`src/rtl/scs8hd_a32o_arc_exerciser_pkg.sv`:
```
// Shared types for the scs8hd_a32o arc exerciser:
// FSM states, pin order and arc indexing.
package scs8hd_exer_pkg;

  localparam int NUM_ARCS = 10;
  localparam int IDX_W    = 4;

  typedef enum logic [2:0] {
    S_IDLE,
    S_SETUP,
    S_PRE,
    S_LAUNCH,
    S_POST,
    S_FINISH
  } state_e;

  typedef enum logic [2:0] {
    PIN_A1,
    PIN_A2,
    PIN_A3,
    PIN_B1,
    PIN_B2
  } pin_e;

  // vector order is {A1,A2,A3,B1,B2}
  function automatic logic a32o(input logic [4:0] v);
    return (v[4] & v[3] & v[2]) | (v[1] & v[0]);
  endfunction

endpackage

```
`src/rtl/scs8hd_a32o_arc_exerciser_if.sv`:
```
// Cell-side and control signals of the arc exerciser.
// Capture ports exist only with SCS8HD_EXER_CAPTURE_EN.
interface scs8hd_a32o_arc_exerciser_if #(
  parameter int ERR_W = 4
);
  import scs8hd_exer_pkg::*;

  logic             START;
  logic             X_OBS;
  logic             A1;
  logic             A2;
  logic             A3;
  logic             B1;
  logic             B2;
  logic             BUSY;
  logic             DONE;
  logic [IDX_W-1:0] ARC_IDX;
  logic             ARC_FAIL;
  logic [ERR_W-1:0] ERR_CNT;
  logic             PASS;
`ifdef SCS8HD_EXER_CAPTURE_EN
  logic             FAIL_VALID;
  logic [IDX_W-1:0] FAIL_ARC;
  logic             FAIL_PHASE;

  modport master (
    input  START, X_OBS,
    output A1, A2, A3, B1, B2,
    output BUSY, DONE, ARC_IDX,
    output ARC_FAIL, ERR_CNT, PASS,
    output FAIL_VALID, FAIL_ARC,
    output FAIL_PHASE
  );

  modport slave (
    output START, X_OBS,
    input  A1, A2, A3, B1, B2,
    input  BUSY, DONE, ARC_IDX,
    input  ARC_FAIL, ERR_CNT, PASS,
    input  FAIL_VALID, FAIL_ARC,
    input  FAIL_PHASE
  );
`else
  modport master (
    input  START, X_OBS,
    output A1, A2, A3, B1, B2,
    output BUSY, DONE, ARC_IDX,
    output ARC_FAIL, ERR_CNT, PASS
  );

  modport slave (
    output START, X_OBS,
    input  A1, A2, A3, B1, B2,
    input  BUSY, DONE, ARC_IDX,
    input  ARC_FAIL, ERR_CNT, PASS
  );
`endif

endinterface

```
`src/rtl/scs8hd_a32o_arc_exerciser_vecgen.sv`:
```
// Sensitizing vector and expected X for one arc/phase.
// idx = 2*pin + dir; phase 0 = initial, 1 = final.
module scs8hd_a32o_vecgen
  import scs8hd_exer_pkg::*;
(
  input  logic [IDX_W-1:0] idx_i,
  input  logic             phase_i,
  output logic [4:0]       vec_o,
  output logic             x_exp_o
);

  logic [2:0] pin;
  logic       pv;

  always_comb begin
    pin   = idx_i[3:1];
    pv    = phase_i ^ idx_i[0];
    vec_o = '0;
    unique case (1'b1)
      (pin == PIN_A1): vec_o = {pv, 1'b1, 1'b1, 2'b00};
      (pin == PIN_A2): vec_o = {1'b1, pv, 1'b1, 2'b00};
      (pin == PIN_A3): vec_o = {1'b1, 1'b1, pv, 2'b00};
      (pin == PIN_B1): vec_o = {3'b000, pv, 1'b1};
      (pin == PIN_B2): vec_o = {3'b000, 1'b1, pv};
      default:         vec_o = '0;
    endcase
    x_exp_o = a32o(vec_o);
  end

endmodule

```
`src/rtl/scs8hd_a32o_arc_exerciser.sv`:
```
// Arc exerciser top: FSM, settle counter, error counter.
// SCS8HD_EXER_CAPTURE_EN adds first-failure capture.
module scs8hd_a32o_arc_exerciser
  import scs8hd_exer_pkg::*;
#(
  parameter int SETTLE = 2,
  parameter int ERR_W  = 4
) (
  input logic CLK,
  input logic RESETB,
  scs8hd_a32o_arc_exerciser_if.master bus
);

  localparam int CW = (SETTLE < 2) ? 1 : $clog2(SETTLE);
  localparam logic [CW-1:0]    CNT_LAST = CW'(SETTLE - 1);
  localparam logic [ERR_W-1:0] ERR_MAX  = {ERR_W{1'b1}};
  localparam logic [IDX_W-1:0] IDX_LAST = IDX_W'(NUM_ARCS - 1);

  state_e           state_q;
  logic [CW-1:0]    cnt_q;
  logic [IDX_W-1:0] idx_q;
  logic [4:0]       drv_q;
  logic             busy_q;
  logic             done_q;
  logic             fail_q;
  logic [ERR_W-1:0] err_q;
  logic             pass_q;
`ifdef SCS8HD_EXER_CAPTURE_EN
  logic             cv_q;
  logic [IDX_W-1:0] carc_q;
  logic             cph_q;
`endif

  logic       phase;
  logic       drive;
  logic       cmp;
  logic [4:0] vec;
  logic       x_exp;

  assign phase = (state_q == S_LAUNCH) || (state_q == S_POST);
  assign cmp   = (state_q == S_PRE) || (state_q == S_POST);
  assign drive = (state_q == S_SETUP) || (state_q == S_PRE) || phase;

  scs8hd_a32o_vecgen u_vecgen (
    .idx_i   (idx_q),
    .phase_i (phase),
    .vec_o   (vec),
    .x_exp_o (x_exp)
  );

  // Outputs are registered from the current state, so they
  // trail state entry by one edge.
  always_ff @(posedge CLK) begin
    if (!RESETB) begin
      state_q <= S_IDLE;
      cnt_q   <= '0;
      idx_q   <= '0;
      drv_q   <= '0;
      busy_q  <= 1'b0;
      done_q  <= 1'b0;
      fail_q  <= 1'b0;
      err_q   <= '0;
      pass_q  <= 1'b0;
`ifdef SCS8HD_EXER_CAPTURE_EN
      cv_q    <= 1'b0;
      carc_q  <= '0;
      cph_q   <= 1'b0;
`endif
    end else begin
      busy_q <= (state_q != S_IDLE);
      done_q <= 1'b0;
      fail_q <= 1'b0;
      drv_q  <= drive ? vec : 5'b0;
      if (cmp && (bus.X_OBS != x_exp)) begin
        fail_q <= 1'b1;
        if (err_q != ERR_MAX) err_q <= err_q + 1'b1;
`ifdef SCS8HD_EXER_CAPTURE_EN
        if (!cv_q) begin
          cv_q   <= 1'b1;
          carc_q <= idx_q;
          cph_q  <= (state_q == S_POST);
        end
`endif
      end
      unique case (state_q)
        S_IDLE: begin
          if (bus.START) begin
            state_q <= S_SETUP;
            cnt_q   <= '0;
            idx_q   <= '0;
            err_q   <= '0;
            pass_q  <= 1'b0;
`ifdef SCS8HD_EXER_CAPTURE_EN
            cv_q    <= 1'b0;
            carc_q  <= '0;
            cph_q   <= 1'b0;
`endif
          end
        end
        S_SETUP: begin
          if (cnt_q == CNT_LAST) begin
            cnt_q   <= '0;
            state_q <= S_PRE;
          end else begin
            cnt_q <= cnt_q + 1'b1;
          end
        end
        S_PRE: state_q <= S_LAUNCH;
        S_LAUNCH: begin
          if (cnt_q == CNT_LAST) begin
            cnt_q   <= '0;
            state_q <= S_POST;
          end else begin
            cnt_q <= cnt_q + 1'b1;
          end
        end
        S_POST: begin
          if (idx_q == IDX_LAST) begin
            state_q <= S_FINISH;
          end else begin
            idx_q   <= idx_q + 1'b1;
            state_q <= S_SETUP;
          end
        end
        S_FINISH: begin
          done_q  <= 1'b1;
          pass_q  <= (err_q == '0);
          state_q <= S_IDLE;
        end
        default: state_q <= S_IDLE;
      endcase
    end
  end

  assign bus.A1       = drv_q[4];
  assign bus.A2       = drv_q[3];
  assign bus.A3       = drv_q[2];
  assign bus.B1       = drv_q[1];
  assign bus.B2       = drv_q[0];
  assign bus.BUSY     = busy_q;
  assign bus.DONE     = done_q;
  assign bus.ARC_IDX  = idx_q;
  assign bus.ARC_FAIL = fail_q;
  assign bus.ERR_CNT  = err_q;
  assign bus.PASS     = pass_q;
`ifdef SCS8HD_EXER_CAPTURE_EN
  assign bus.FAIL_VALID = cv_q;
  assign bus.FAIL_ARC   = carc_q;
  assign bus.FAIL_PHASE = cph_q;
`endif

endmodule

```
`src/flat_wrapper.sv`:
```
// flat-port wrapper written by rule: the top's interface ports become plain ports
module scs8hd_a32o_arc_exerciser_flat import scs8hd_exer_pkg::*;
#(
  parameter int SETTLE = 2,
  parameter int ERR_W  = 4
)
  (CLK, RESETB, bus_START, bus_X_OBS, bus_A1, bus_A2, bus_A3, bus_B1, bus_B2, bus_BUSY, bus_DONE, bus_ARC_IDX, bus_ARC_FAIL, bus_ERR_CNT, bus_PASS);
  scs8hd_a32o_arc_exerciser_if #(.ERR_W(ERR_W)) bus_i ();
  input logic CLK;
  input logic RESETB;
  input wire logic [$bits(bus_i.START)-1:0] bus_START;
  input wire logic [$bits(bus_i.X_OBS)-1:0] bus_X_OBS;
  output wire logic [$bits(bus_i.A1)-1:0] bus_A1;
  output wire logic [$bits(bus_i.A2)-1:0] bus_A2;
  output wire logic [$bits(bus_i.A3)-1:0] bus_A3;
  output wire logic [$bits(bus_i.B1)-1:0] bus_B1;
  output wire logic [$bits(bus_i.B2)-1:0] bus_B2;
  output wire logic [$bits(bus_i.BUSY)-1:0] bus_BUSY;
  output wire logic [$bits(bus_i.DONE)-1:0] bus_DONE;
  output wire logic [$bits(bus_i.ARC_IDX)-1:0] bus_ARC_IDX;
  output wire logic [$bits(bus_i.ARC_FAIL)-1:0] bus_ARC_FAIL;
  output wire logic [$bits(bus_i.ERR_CNT)-1:0] bus_ERR_CNT;
  output wire logic [$bits(bus_i.PASS)-1:0] bus_PASS;
  assign bus_i.START = bus_START;
  assign bus_i.X_OBS = bus_X_OBS;
  assign bus_A1 = bus_i.A1;
  assign bus_A2 = bus_i.A2;
  assign bus_A3 = bus_i.A3;
  assign bus_B1 = bus_i.B1;
  assign bus_B2 = bus_i.B2;
  assign bus_BUSY = bus_i.BUSY;
  assign bus_DONE = bus_i.DONE;
  assign bus_ARC_IDX = bus_i.ARC_IDX;
  assign bus_ARC_FAIL = bus_i.ARC_FAIL;
  assign bus_ERR_CNT = bus_i.ERR_CNT;
  assign bus_PASS = bus_i.PASS;
  scs8hd_a32o_arc_exerciser #(.SETTLE(SETTLE), .ERR_W(ERR_W)) u_core (.CLK(CLK), .RESETB(RESETB), .bus(bus_i));
endmodule
```
`config.mk`:
```
export PLATFORM = asap7
export DESIGN_NAME = scs8hd_a32o_arc_exerciser_flat
export DESIGN_NICKNAME = d
export VERILOG_FILES = /design/src/rtl/scs8hd_a32o_arc_exerciser_pkg.sv /design/src/rtl/scs8hd_a32o_arc_exerciser_if.sv /design/src/rtl/scs8hd_a32o_arc_exerciser_vecgen.sv /design/src/rtl/scs8hd_a32o_arc_exerciser.sv /design/src/flat_wrapper.sv
export SDC_FILE = /design/constraint.sdc
export NUM_CORES = 1
export LEC_CHECK = 0
export ABC_AREA = 1
export BUFFER_PORTS_ARGS = -buffer_cell BUFx2_ASAP7_75t_R
export CAP_MARGIN = 20
export CORE_ASPECT_RATIO = 0.75
export CORE_MARGIN = 3
export CORE_UTILIZATION = 55
export CORNER = TC
export DETAILED_ROUTE_END_ITERATION = 16
export GPL_TIMING_DRIVEN = 0
export PLACE_DENSITY_LB_ADDON = 0.1
export SLEW_MARGIN = 20
export SYNTH_ARGS = -nofsm -noshare
export SYNTH_HDL_FRONTEND = slang
export SYNTH_SLANG_ARGS = --single-unit
```
`constraint.sdc`:
```
# times in ps, capacitances in fF
create_clock -name CLK -period 452 [get_ports CLK]
set_input_delay 22.6 -clock CLK [delete_from_list [all_inputs] [get_ports CLK]]
set_output_delay 22.6 -clock CLK [all_outputs]
set_load 1 [all_outputs]
```
# == Word level (Yosys, flattened, before mapping) ==
# Cells that the tools add are included.
# op_classes
eq_ne,16
mux,19
addsub,3
reduce_logical,18
n_bitwise,5
# op_table
cell,n
$pmux W5 S5,1
$mux W4,6
$pmux W3 S5,1
$eq A3 B2 Y1 const B,4
$mux W3,4
$eq A3 B3 Y1 const B,3
$add A4 B1 Y4 const B,2
$pmux W4 S2,1
$eq A3 B1 Y1 const B,2
$logic_not A3 Y1,2
$reduce_and A2 Y1,3
$reduce_and A3 Y1,2
$reduce_bool A2 Y1,3
$eq A4 B4 Y1 const B,1
$logic_not A4 Y1,1
$logic_or A1 B1 Y1,4
$mux W1,4
$ne A2 B1 Y1 const B,2
$ne A2 B2 Y1 const B,2
$ne A4 B4 Y1 const B,1
$pmux W1 S2,2
$and A1 B1 Y1,3
$reduce_bool A3 Y1,1
$reduce_or A2 Y1,1
other kinds (5),5
# word_totals
ff_bits,21
output_inout_bits,17

# == Logic depth before layout (Yosys ltp) ==
# Gate-level depths: netlist of run 1.
# depth
word_depth,12
mapped_depth,10

# == Hierarchy ==
# From an unflattened synthesis of run 1, not the netlist that was laid out.
# hier_totals
cells_unflattened,139
area_unflattened_um2,17.292
# by_module_without_submodules
module,instances,seq_area_each_um2,area_per_inst_um2,cells_each
scs8hd_a32o_arc_exerciser,1,6.124,15.703,125
scs8hd_a32o_vecgen,1,0.000,1.589,14

# == Least setup slack after synthesis of run 1 ==
# No wires, ideal clock.
# synth_timing
path_kind,register -> register
startpoint,reg u_core.state_q[0]
endpoint,reg u_core.err_q[1] (netlist: u_core.bus.ERR_CNT[1])
setup_ps,18.1
t_arrival_ps,243.1
period_less_slack_ps,261.2
path_buffers,1
path_stages_with_launch,10
t_required_ps,433.9
slack_ps,190.8
path_cell_list,DFFHQNx1 > BUFx12f > NAND2x2 > NOR2x2 > OAI21x1 > NAND2x1 > AOI21x1 > OAI21x1 > AND2x2 > OA21x2
# synth_via
elab_chain_cells,12
elab_cells_between_ends,17
cone_classes,eq/ne: 4; mux: 4; bitwise: 5; reduce/logical: 4
# synth_rtl
item,line_no,source
"start, declared",scs8hd_a32o_arc_exerciser.sv:19,state_e state_q;
"start signal, assigned",scs8hd_a32o_arc_exerciser.sv:55,state_q <= S_IDLE;
"start signal, assigned",scs8hd_a32o_arc_exerciser.sv:88,state_q <= S_SETUP;
"start signal, assigned",scs8hd_a32o_arc_exerciser.sv:103,state_q <= S_PRE;
$eq A3 B2 Y1 / $eq A3 B3 Y1 (equally long branches),"scs8hd_a32o_arc_exerciser.sv:40, scs8hd_a32o_arc_exerciser.sv:41",
$logic_or A1 B1 Y1,scs8hd_a32o_arc_exerciser.sv:40,assign phase = (state_q == S_LAUNCH) || (state_q == S_POST);
$xor A1 B1 Y1,scs8hd_a32o_arc_exerciser_vecgen.sv:17,pv = phase_i ^ idx_i[0];
$pmux W5 S5,scs8hd_a32o_arc_exerciser_vecgen.sv:19,unique case (1'b1)
$and A1 B1 Y1 (2 in a row),scs8hd_a32o_arc_exerciser_pkg.sv:27,return (v[4] & v[3] & v[2]) | (v[1] & v[0]);
$or A1 B1 Y1,scs8hd_a32o_arc_exerciser_pkg.sv:27,
$ne A1 B1 Y1,scs8hd_a32o_arc_exerciser.sv:74,if (cmp && (bus.X_OBS != x_exp)) begin
$logic_and A1 B1 Y1,scs8hd_a32o_arc_exerciser.sv:74,
$mux W4,scs8hd_a32o_arc_exerciser.sv:74,
$mux W4,scs8hd_a32o_arc_exerciser.sv:87,if (bus.START) begin
$mux W4 *,scs8hd_a32o_arc_exerciser.sv:85,unique case (state_q)
"end signal, assigned",scs8hd_a32o_arc_exerciser.sv:76,if (err_q != ERR_MAX) err_q <= err_q + 1'b1;
"end, declared",scs8hd_a32o_arc_exerciser.sv:26,logic [ERR_W-1:0] err_q;
# Every way passes the cells marked *; elsewhere a longest branch is shown, timed or not.
# A chain may end at the register's enable or synchronous reset.

# == Worst setup path in the final report of run 1 ==
# layout_timing
startpoint,reg u_core.state_q[2]
endpoint,reg u_core.err_q[1] (netlist: u_core.bus.ERR_CNT[1])
# Same word-level chain as after synthesis.

==> metrics.txt, run 1 <==
worst r2r path cells=9; Min Clock Period, post-route=283.0 ps; Mapped Area=approximately 18 µm²; hold-fix buffers at CTS=1; utilization after layout=about 70%; Setup CP Type=flip-flop to flip-flop; run status=finished clean; Post-DP HPWL=266.6 µm; Final Hold Viols=0; first-pass GRT wire length=511 µm; CTS Buf Count=3; starting density of the core=~60%; Die ar.=roughly 140 µm²; I/O pin total=21; Post-Route Setup TNS=0 ps; Antenna Cells=0; dpl cells=204; post_cts resized=0; setup repair after global routing missed its margin=no; RePlAce Congestion=0.4871; largest net degree at the start of global routing=13; Die W=between 10 and 15 µm; Power Density=7153 mW/mm²; crit-path max FO=7; number of post-CTS setup repair buffers=0; M4 routed WL=44 µm; Routed WL per cell=1.488 µm; GRT overflow=0; H-Tree Depth=1; most common cell after layout, fill and taps aside=INVx1; post-synthesis sequential area ratio=34.09%; Clock Path Buffers=2; Area growth syn-to-layout=16.39%; clock root buffer=BUFx2; clock-pin slew on the worst setup and hold paths=38 ps; total nets after synthesis=154; number of global-route vias before repair=1156; Vert. Die Dim=~11 µm; Peak Freq=3534 MHz; max-cap violations=0; drt total wl=311 µm; CORE AREA=roughly 30 µm²; top layer reached by signal wires=M5; Final Power=0.1496 mW; max_slew headroom=71.67%; Crit path arrival time=between 300 and 400 ps; CTS tree=built; via count=1193; Hold Startpoint=bus_START; GRT Overall Usage=2.834%; Nets=180; clock sinks=21; period utilization=62.60%; Skew-Pair Late Insertion Delay=49 ps; Tightest Hold Check Type=input pin to flip-flop; routed wl M3=between 100 and 150 µm; Max Slew Vio Count=0; Post-Syn Instances=150; most frequent cells in the layout=INVx1, BUFx2, DFFHQNx1; crit start category=flip-flop; layout cell share with drive strength beyond 1=31.43%; M2 WL=113 µm; Async SR Flop Fraction=0%; Hold Path Depth=4; leakage power=20.22 nW; register-to-register setup slack=169 ps; syn avg cell area=0.1198 µm²; fill count=162; port bufs=20; Hold EP=u_core.state_q[0]$_SDFFE_PN0P_; final instance count without filler cells=209; Core Rows=17; FF-to-FF End=u_core.bus.ERR_CNT[1]$_SDFF_PN0_; CP endpoint kind=flip-flop; Final setup viols=0; number of synthesis warnings=1; Initial DRC Count=10; vias per std cell=5.708; Clock Skew=4.602 ps; ANT nets after route=0; DR pass1 iterations=2; Max VDD drop=0.001864 V; worst-margin pin slew=90.65 ps; Yosys cell types=25; critical path required time=between 400 and 500 ps; DRC errors left=0; post-synthesis register bit count=21; top_reg_cell synth=DFFHQNx1; RR Startpoint=u_core.state_q[2]$_SDFFE_PN0P_
## Yosys cell counts (2+ instances only)
| library cell | n | area, µm² |
|---|---|---|
| AND2x2 | 8 | 0.6998 |
| AND3x1 | 8 | 0.6998 |
| AO21x1 | 5 | 0.4374 |
| AOI21x1 | 12 | 1.400 |
| BUFx12f | 2 | 0.5249 |
| DFFHQNx1 | 21 | 6.124 |
| INVx1 | 31 | 1.356 |
| INVx2 | 5 | 0.2916 |
| NAND2x1 | 9 | 0.7873 |
| NAND3x1 | 2 | 0.3208 |
| NOR2x1 | 16 | 1.400 |
| NOR2x2 | 2 | 0.2916 |
| NOR3x1 | 3 | 0.4811 |
| OA211x2 | 2 | 0.2333 |
| OA21x2 | 5 | 0.5103 |
| OAI21x1 | 7 | 0.8165 |
| OR3x1 | 3 | 0.2624 |
| XOR2x2 | 2 | 0.3208 |
## how the worst max path moves through the flow
stage / from / to / slack [ps] / cells past startpoint
3_3_place_gp: u_core.state_q[0]$_SDFFE_PN0P_ / u_core.bus.ERR_CNT[1]$_SDFF_PN0_ / 179 / 9
5_1_grt: u_core.state_q[2]$_SDFFE_PN0P_ / u_core.bus.ERR_CNT[1]$_SDFF_PN0_ / 159 / 9
6_report: u_core.state_q[2]$_SDFFE_PN0P_ / u_core.bus.ERR_CNT[1]$_SDFF_PN0_ / 169 / 9
3_5_place_dp: u_core.state_q[0]$_SDFFE_PN0P_ / u_core.bus.ERR_CNT[1]$_SDFF_PN0_ / 173 / 9
4_1_cts: u_core.state_q[0]$_SDFFE_PN0P_ / u_core.bus.ERR_CNT[1]$_SDFF_PN0_ / 169 / 9
2_1_floorplan: u_core.state_q[0]$_SDFFE_PN0P_ / u_core.bus.ERR_CNT[1]$_SDFF_PN0_ / 191 / 9
## registers in the layout (all words and copies together) (netlist names)
register and flops:
u_core.bus.ARC_IDX 4, u_core.bus.ERR_CNT 4, u_core.bus.BUSY 1, u_core.bus.PASS 1, u_core.bus.DONE 1, u_core.cnt_q 1, u_core.bus.ARC_FAIL 1, u_core.drv_q 5
u_core.state_q 3
## report_power, final
group | internal (mW) | leakage [nW] | switching, mW
clock | 0.0161 | 0.512 | 0.0174
sequential | 0.0621 | 4.65 | 0.00233
combinational | 0.0211 | 15.1 | 0.0305
total | 0.0993 | 20.2 | 0.0502
## per-layer routing
| metal | track usage [%] | vias up |
|---|---|---|
| M3 | 5.225 | 50 |
| M5 | 0.7534 | 0 |
| M7 | 0 | - |
| M1 | - | 512 |
| M2 | 5.502 | 618 |
| M4 | 2.428 | 13 |
| M6 | 0 | 0 |
## kinds of logic after synthesis
logic type	Yosys count	share of synthesized area [%]
simple gates	53	28.90
compound gates	33	20.54
xor+xnor	3	2.760
buf+inv	40	13.72
flops	21	34.09
## worst max-delay path, stage by stage, from the launching register on
cell and delay [ps]:
DFFHQNx1 67, BUFx12f 25, INVx8 9, NAND3x1 21
AOI21x1 17, OAI21x1 19, NOR2x1 15, OAI21x1 40
AND2x2 33, OA21x2 21
## per-stage QoR
step                area [µm²]  worst slack [ps]  hold WS [ps]
floorplan                17.96             190.8         25.16
global placement         20.41             178.5         50.17
detailed placement       20.41             173.3         50.68
CTS                      20.91             169.3         6.050
global route             20.91             158.8         6.730
finish                   20.91             169.0         7.272
## final cells by class
| class | instances | area, µm² | area share (%) |
|---|---|---|---|
| inverters | 37 | 1.793 | 8.577 |
| clock buffers | 4 | 0.4228 | 2.022 |
| flip-flops and latches | 21 | 6.124 | 29.29 |
| repair buffers | 21 | 1.531 | 7.322 |
| plain buffers | 3 | 0.6707 | 3.208 |
| well taps | 34 | 0.9914 | 4.742 |
| multi-input cells | 89 | 9.375 | 44.84 |
(Power assumes the default switching activity.)
==> run 2, diff against run 1 <==
--- a/config.mk
+++ b/config.mk
@@ -5,12 +5,12 @@
 export SDC_FILE = /design/constraint.sdc
 export NUM_CORES = 1
 export LEC_CHECK = 0
-export ABC_AREA = 1
+export ABC_AREA = 0
 export BUFFER_PORTS_ARGS = -buffer_cell BUFx2_ASAP7_75t_R
 export CAP_MARGIN = 20
 export CORE_ASPECT_RATIO = 0.75
 export CORE_MARGIN = 3
-export CORE_UTILIZATION = 55
+export CORE_UTILIZATION = 50
 export CORNER = TC
 export DETAILED_ROUTE_END_ITERATION = 16
 export GPL_TIMING_DRIVEN = 0
==> constraint.sdc (replaced) <==
# times in ps, capacitances in fF
create_clock -name CLK -period 240 [get_ports CLK]
set_input_delay 12 -clock CLK [delete_from_list [all_inputs] [get_ports CLK]]
set_output_delay 12 -clock CLK [all_outputs]
set_load 1 [all_outputs]
==> metrics.txt, run 2 <==
run status=finished, violations left; failing checks=setup timing; Crit path arrival time=323 ps (+2 ps); Worst Path Buf+Inv=1 (-1); clock root buffer=BUFx2; CTS tree=built; Setup Slack @ Placement=-45.60 ps (-218.9 ps); Hold Slack=2.673 ps (-4.599 ps); vias per std cell=6.182 (+8.3%); Nets=163 (-9.4%); Slowest cell on crit path=DFFHQNx1; Peak Freq=3491 MHz (-1.2%); ANT nets after route=0 (unchanged); Core Rows=17 (unchanged); critical path required time=276 ps (-213 ps); syn avg cell area=0.1275 µm² (+6.4%); synth cell count leaders=DFFHQNx1, INVx1, AND2x2; PnR worst setup slack=-46.43 ps (-215.5 ps); slowest stage delay, CP=71 ps (+4 ps); number of global-route vias before repair=1102 (-4.7%); final instance count without filler cells=192 (-8.1%); post-synth top area share=38.75% (+4.7 points); CORE AREA=29.50 µm² (-1.7%); Die W=12.49 µm (-0.85%); max FFs per register=5 (unchanged); worst-margin pin slew=57.74 ps (-32.91 ps); Die ar.=135.8 µm² (-1.6%); CP endpoint kind=flip-flop; Routed WL per cell=1.672 µm (+12%); CTS Buf Count=3 (unchanged); dpl cells=178 (-13%); CP top delay family=simple AND/OR/NAND/NOR gates; max-cap violations=0 (unchanged); port bufs=20 (unchanged); Clock Path Buffers=2 (unchanged); worst path cell trace=BUFx8 -> AND4x2 -> OR5x1 -> XNOR2x1 -> NAND3x1 -> OA211x2; Synth area leaders=DFFHQNx1, OA211x2, AND2x2; utilization after layout=67.08% (-2.6 points); top_reg_cell synth=DFFHQNx1; layout cell share with drive strength beyond 1=51.27% (+20 points); GRT overflow=0 (unchanged); crit start category=flip-flop; leakage power=21.02 nW (+4.0%); max_slew headroom=81.96% (+10 points); most common cell after layout, fill and taps aside=BUFx2; Mapped Area=15.81 µm² (-12%); clock sinks=21 (unchanged); I/O pin total=21 (unchanged); most frequent cell after synthesis=DFFHQNx1; Post-DP HPWL=243.6 µm (-8.6%); Initial DRC Count=33 (+23); H-Tree Depth=1 (unchanged); Clock Skew=4.248 ps (-0.3534 ps); number of synthesis warnings=1 (unchanged); post-synthesis register bit count=21 (unchanged); Tightest Hold Check Type=input pin to flip-flop; Post-Syn Instances=124 (-17%); Min Clock Period, post-route=286.4 ps (+3.476 ps); Skew-Pair Late Insertion Delay=48 ps (about the same); Max VDD drop=0.003442 V (+85%); via count=1187 (-0.50%); starting density of the core=53.59% (-6.3 points); Vert. Die Dim=10.87 µm (-0.74%); Yosys cell types=30 (+20%); Area growth syn-to-layout=25.18%; Final Hold Viols=0 (unchanged); clock-pin slew on the worst setup and hold paths=37 ps (about the same); largest net degree at the start of global routing=13 (unchanged); Antenna Cells=0 (unchanged); most frequent cells in the layout=BUFx2, DFFHQNx1, INVx1; Power Density=10400 mW/mm² (+45%); Biggest register=u_core.drv_q; period utilization=119.3% (+57 points); Max Slew Vio Count=0 (unchanged); setup repair after global routing missed its margin=yes; RePlAce Congestion=0.4757 (-2.3%); Synth area leader=DFFHQNx1; GRT Overall Usage=2.849% (+0.015 points); first-pass GRT wire length=511 µm (unchanged); DR pass1 iterations=2 (unchanged); drt total wl=321 µm (+3.2%); Setup CP Type=flip-flop to flip-flop; crit-path max FO=10 (+3); post-synthesis sequential area ratio=38.75% (+4.7 points); Final setup viols=9 (+9); total nets after synthesis=128 (-17%); Post-Route Setup TNS=-250.4 ps (-250.4 ps); DRC errors left=0 (unchanged); Async SR Flop Fraction=0% (unchanged)
## run 2: tightest hold or removal path, delay by kind of cell
family	cells	cell delay, ps
xor+xnor	1	19
buf+inv	1	16
simple gates	1	22
## run 2: worst paths after layout
check,startpoint,end,slack [ps],cells after the start
max,u_core.state_q[0]$_SDFFE_PN0P_,u_core.bus.ERR_CNT[1]$_SDFF_PN0_,-46,6
min,bus_X_OBS,u_core.bus.ARC_FAIL$_SDFF_PN0_,3,3
max reg2reg,u_core.state_q[0]$_SDFFE_PN0P_,u_core.bus.ERR_CNT[1]$_SDFF_PN0_,-46,6
min reg2reg,u_core.bus.ERR_CNT[2]$_SDFF_PN0_,u_core.bus.ERR_CNT[2]$_SDFF_PN0_,64,1
## run 2: cell families after synthesis
logic type                Yosys count  share of synthesized area, %
DFF                                21                         38.75
buffers and inverters              28                         11.35
and+or+nand+nor                    40                         24.26
AOI/OAI and AO/OA                  30                         20.48
xor gates and xnor gates            5                         5.166
## run 2: per-stage QoR
step	area, µm²	total power [mW]
3_3_place_gp	18.25	0.1438
3_5_place_dp	18.25	0.1441
6_report	19.79	0.2057
4_1_cts	19.35	0.2046
5_1_grt	19.79	0.2111
2_1_floorplan	15.80	0.1383
## run 2: routing by layer
metal	routed length, µm	global-route usage (%)	vias up	share of wire [%]
M1	-	-	484	-
M2	120	5.729	624	37
M3	155	5.682	63	48
M4	32	1.700	16	10
M5	12	0.7028	0	3.7
M6	0	0	0	0
M7	0	0	-	0
## run 2: what timing repair did
item,CTS,global route
pin swaps,3,4
setup buffers,6,2
resized for setup,3,4
setup endpoints to repair,11,14
hold buffers,1,1
endpoints found under the hold margin,1,1
## run 2: cell type report
type	instances	area [µm²]
fillers	156	9.710
flip-flops and latches	21	6.124
repair buffers	30	2.333
well taps	34	0.9914
plain buffers	6	0.8894
clock buffers	4	0.4228
multi-input cells	75	7.946
inverters	22	1.079
## run 2: power by group
part | total (mW) | internal, mW | leakage (nW) | switching, mW
clock | 0.0622 | 0.0304 | 0.512 | 0.0319
sequential | 0.109 | 0.107 | 4.63 | 0.00191
combinational | 0.0348 | 0.0181 | 15.9 | 0.0167
total | 0.206 | 0.155 | 21.0 | 0.0505
==> run 3, diff against run 2 <==
--- a/config.mk
+++ b/config.mk
@@ -8,9 +8,11 @@
 export ABC_AREA = 0
 export BUFFER_PORTS_ARGS = -buffer_cell BUFx2_ASAP7_75t_R
 export CAP_MARGIN = 20
+export CELL_PAD_IN_SITES_DETAIL_PLACEMENT = 0
+export CELL_PAD_IN_SITES_GLOBAL_PLACEMENT = 2
 export CORE_ASPECT_RATIO = 0.75
 export CORE_MARGIN = 3
-export CORE_UTILIZATION = 50
+export CORE_UTILIZATION = 32
 export CORNER = TC
 export DETAILED_ROUTE_END_ITERATION = 16
 export GPL_TIMING_DRIVEN = 0
==> metrics.txt, run 3 (synthesis gave the netlist of run 2 again) <==
starting density of the core=34.64% (-19 points); Core Rows=21 (+4); Tightest Hold Check Type=input pin to flip-flop; Final Hold Viols=0 (unchanged); PnR worst setup slack=-43.15 ps (+3.280 ps); most common cell after layout, fill and taps aside=BUFx2; Max Slew Vio Count=0 (unchanged); I/O pin total=21 (unchanged); Initial DRC Count=51 (+55%); via count=1277 (+7.6%); Crit path arrival time=331 ps (+8 ps); Clock Path Buffers=2 (unchanged); clock root buffer=BUFx2; max-cap violations=0 (unchanged); ANT nets after route=0 (unchanged); max_slew headroom=82.55% (+0.60 points); Setup CP Type=flip-flop to flip-flop; GRT Overall Usage=2.567% (-0.28 points); utilization after layout=46.82% (-20 points); max FFs per register=5 (unchanged); Antenna Cells=0 (unchanged); Hold Path Depth=3 (unchanged); DRC errors left=0 (unchanged); clock sinks=21 (unchanged); Post-DP HPWL=263.4 µm (+8.1%); Biggest register=u_core.drv_q; vias per std cell=6.052 (-2.1%); worst r2r path cells=6 (unchanged); worst-margin pin slew=55.83 ps (-1.912 ps); Placed Area=18.49 µm² (+1.3%); number of global-route vias before repair=1130 (+2.5%); Die W=14.11 µm (+13%); Area growth syn-to-layout=35.15%; RePlAce Congestion=0.4971 (+4.5%); most frequent cells in the layout=BUFx2, DFFHQNx1, INVx1; failing checks=setup timing; Final setup viols=8 (-1); largest net degree at the start of global routing=12 (-1); drt total wl=363 µm (+13%); design area=21.36 µm² (+8.0%); Post-Route Setup TNS=-253.9 ps (-3.451 ps); Nets=174 (+6.7%); first-pass GRT wire length=560 µm (+9.6%); Peak Freq=3532 MHz (+1.2%); Routed WL per cell=1.720 µm (+2.9%); CP endpoint kind=flip-flop; H-Tree Depth=1 (unchanged); DR pass1 iterations=4 (+2); crit start category=flip-flop; leakage power=23.93 nW (+14%); run status=finished, violations left; clock-pin slew on the worst setup and hold paths=37 ps (about the same); port bufs=20 (unchanged); Max VDD drop=0.003005 V (-13%); critical path required time=288 ps (+12 ps); crit-path max FO=6 (-4); Skew-Pair Late Insertion Delay=48 ps (about the same); Power Density=9287 mW/mm² (-11%); Die ar.=170.6 µm² (+26%); setup repair after global routing missed its margin=yes; CORE AREA=45.62 µm² (+55%); GRT overflow=0 (unchanged); CTS tree=built; Clock Skew=3.786 ps (-0.4617 ps); Vert. Die Dim=12.09 µm (+11%); layout cell share with drive strength beyond 1=55.62% (+4.4 points); Min Clock Period, post-route=283.2 ps (-3.280 ps); period utilization=118.0% (-1.4 points); CTS Buf Count=3 (unchanged)
## run 3: cell count changes in the layout (fill, tap and decap cells not counted), sizes merged
cell / previous run / this run
BUF: 40 / 51
## run 3: area by class of cell
cell class | count | area [µm²]
tap | 42 | 1.225
inverter | 22 | 1.094
sequential | 21 | 6.124
buffer | 6 | 0.9185
timing repair buffer | 41 | 3.587
multi-input combinational | 75 | 8.121
clock buffer | 4 | 0.2916
fill | 248 | 24.26
## run 3: power by group
| group | total [mW] | internal, mW | switching, mW |
|---|---|---|---|
| clock network | 0.0493 | 0.0171 | 0.0322 |
| registers | 0.109 | 0.107 | 0.00190 |
| logic | 0.0405 | 0.0223 | 0.0181 |
## run 3: timing repair
| item | in CTS | in global routing |
|---|---|---|
| setup endpoints to repair | 11 | 14 |
| hold buffers | 1 | 1 |
| pin swaps | 7 | 16 |
| cloned | 0 | 0 |
| resized for setup | 6 | 9 |
| setup buffers | 10 | 9 |
| endpoints found under the hold margin | 1 | 1 |
## run 3: layer usage
| metal | share of wire, % | routed length, µm | GRT usage, % |
|---|---|---|---|
| M6 | 0 | 0 | 0 |
| M3 | 42 | 154 | 4.432 |
| M4 | 11 | 39 | 2.028 |
| M5 | 3.0 | 11 | 0.5368 |
| M7 | 0 | 0 | 0 |
| M2 | 44 | 158 | 5.655 |
## run 3: critical path: stages (launching register included)
cell and delay (ps):
DFFHQNx1 64, BUFx10 30, OA211x2 31, OR5x1 52
XNOR2x1 38, AO21x1 30, OA211x2 37
## run 3: path summary, 6_finish.rpt
kind	startpoint	endpoint	slack, ps
worst max-delay path	u_core.state_q[2]$_SDFFE_PN0P_	u_core.bus.ERR_CNT[1]$_SDFF_PN0_	-43
worst min-delay path	bus_START	u_core.state_q[0]$_SDFFE_PN0P_	13
worst max register to register	u_core.state_q[2]$_SDFFE_PN0P_	u_core.bus.ERR_CNT[1]$_SDFF_PN0_	-43
worst min register to register	u_core.bus.ERR_CNT[2]$_SDFF_PN0_	u_core.bus.ERR_CNT[2]$_SDFF_PN0_	64
## run 3: stage by stage
step	instances	setup slack [ps]	total power, mW	hold WS, ps
finish	211	-43.15	0.1984	12.52
global route	211	-46.60	0.2055	9.171
CTS	201	-45.84	0.1943	0.7045
detailed placement	186	-47.45	0.1444	53.61
global placement	186	-52.39	0.1445	54.06
floorplan	124	-31.71	0.1383	31.40
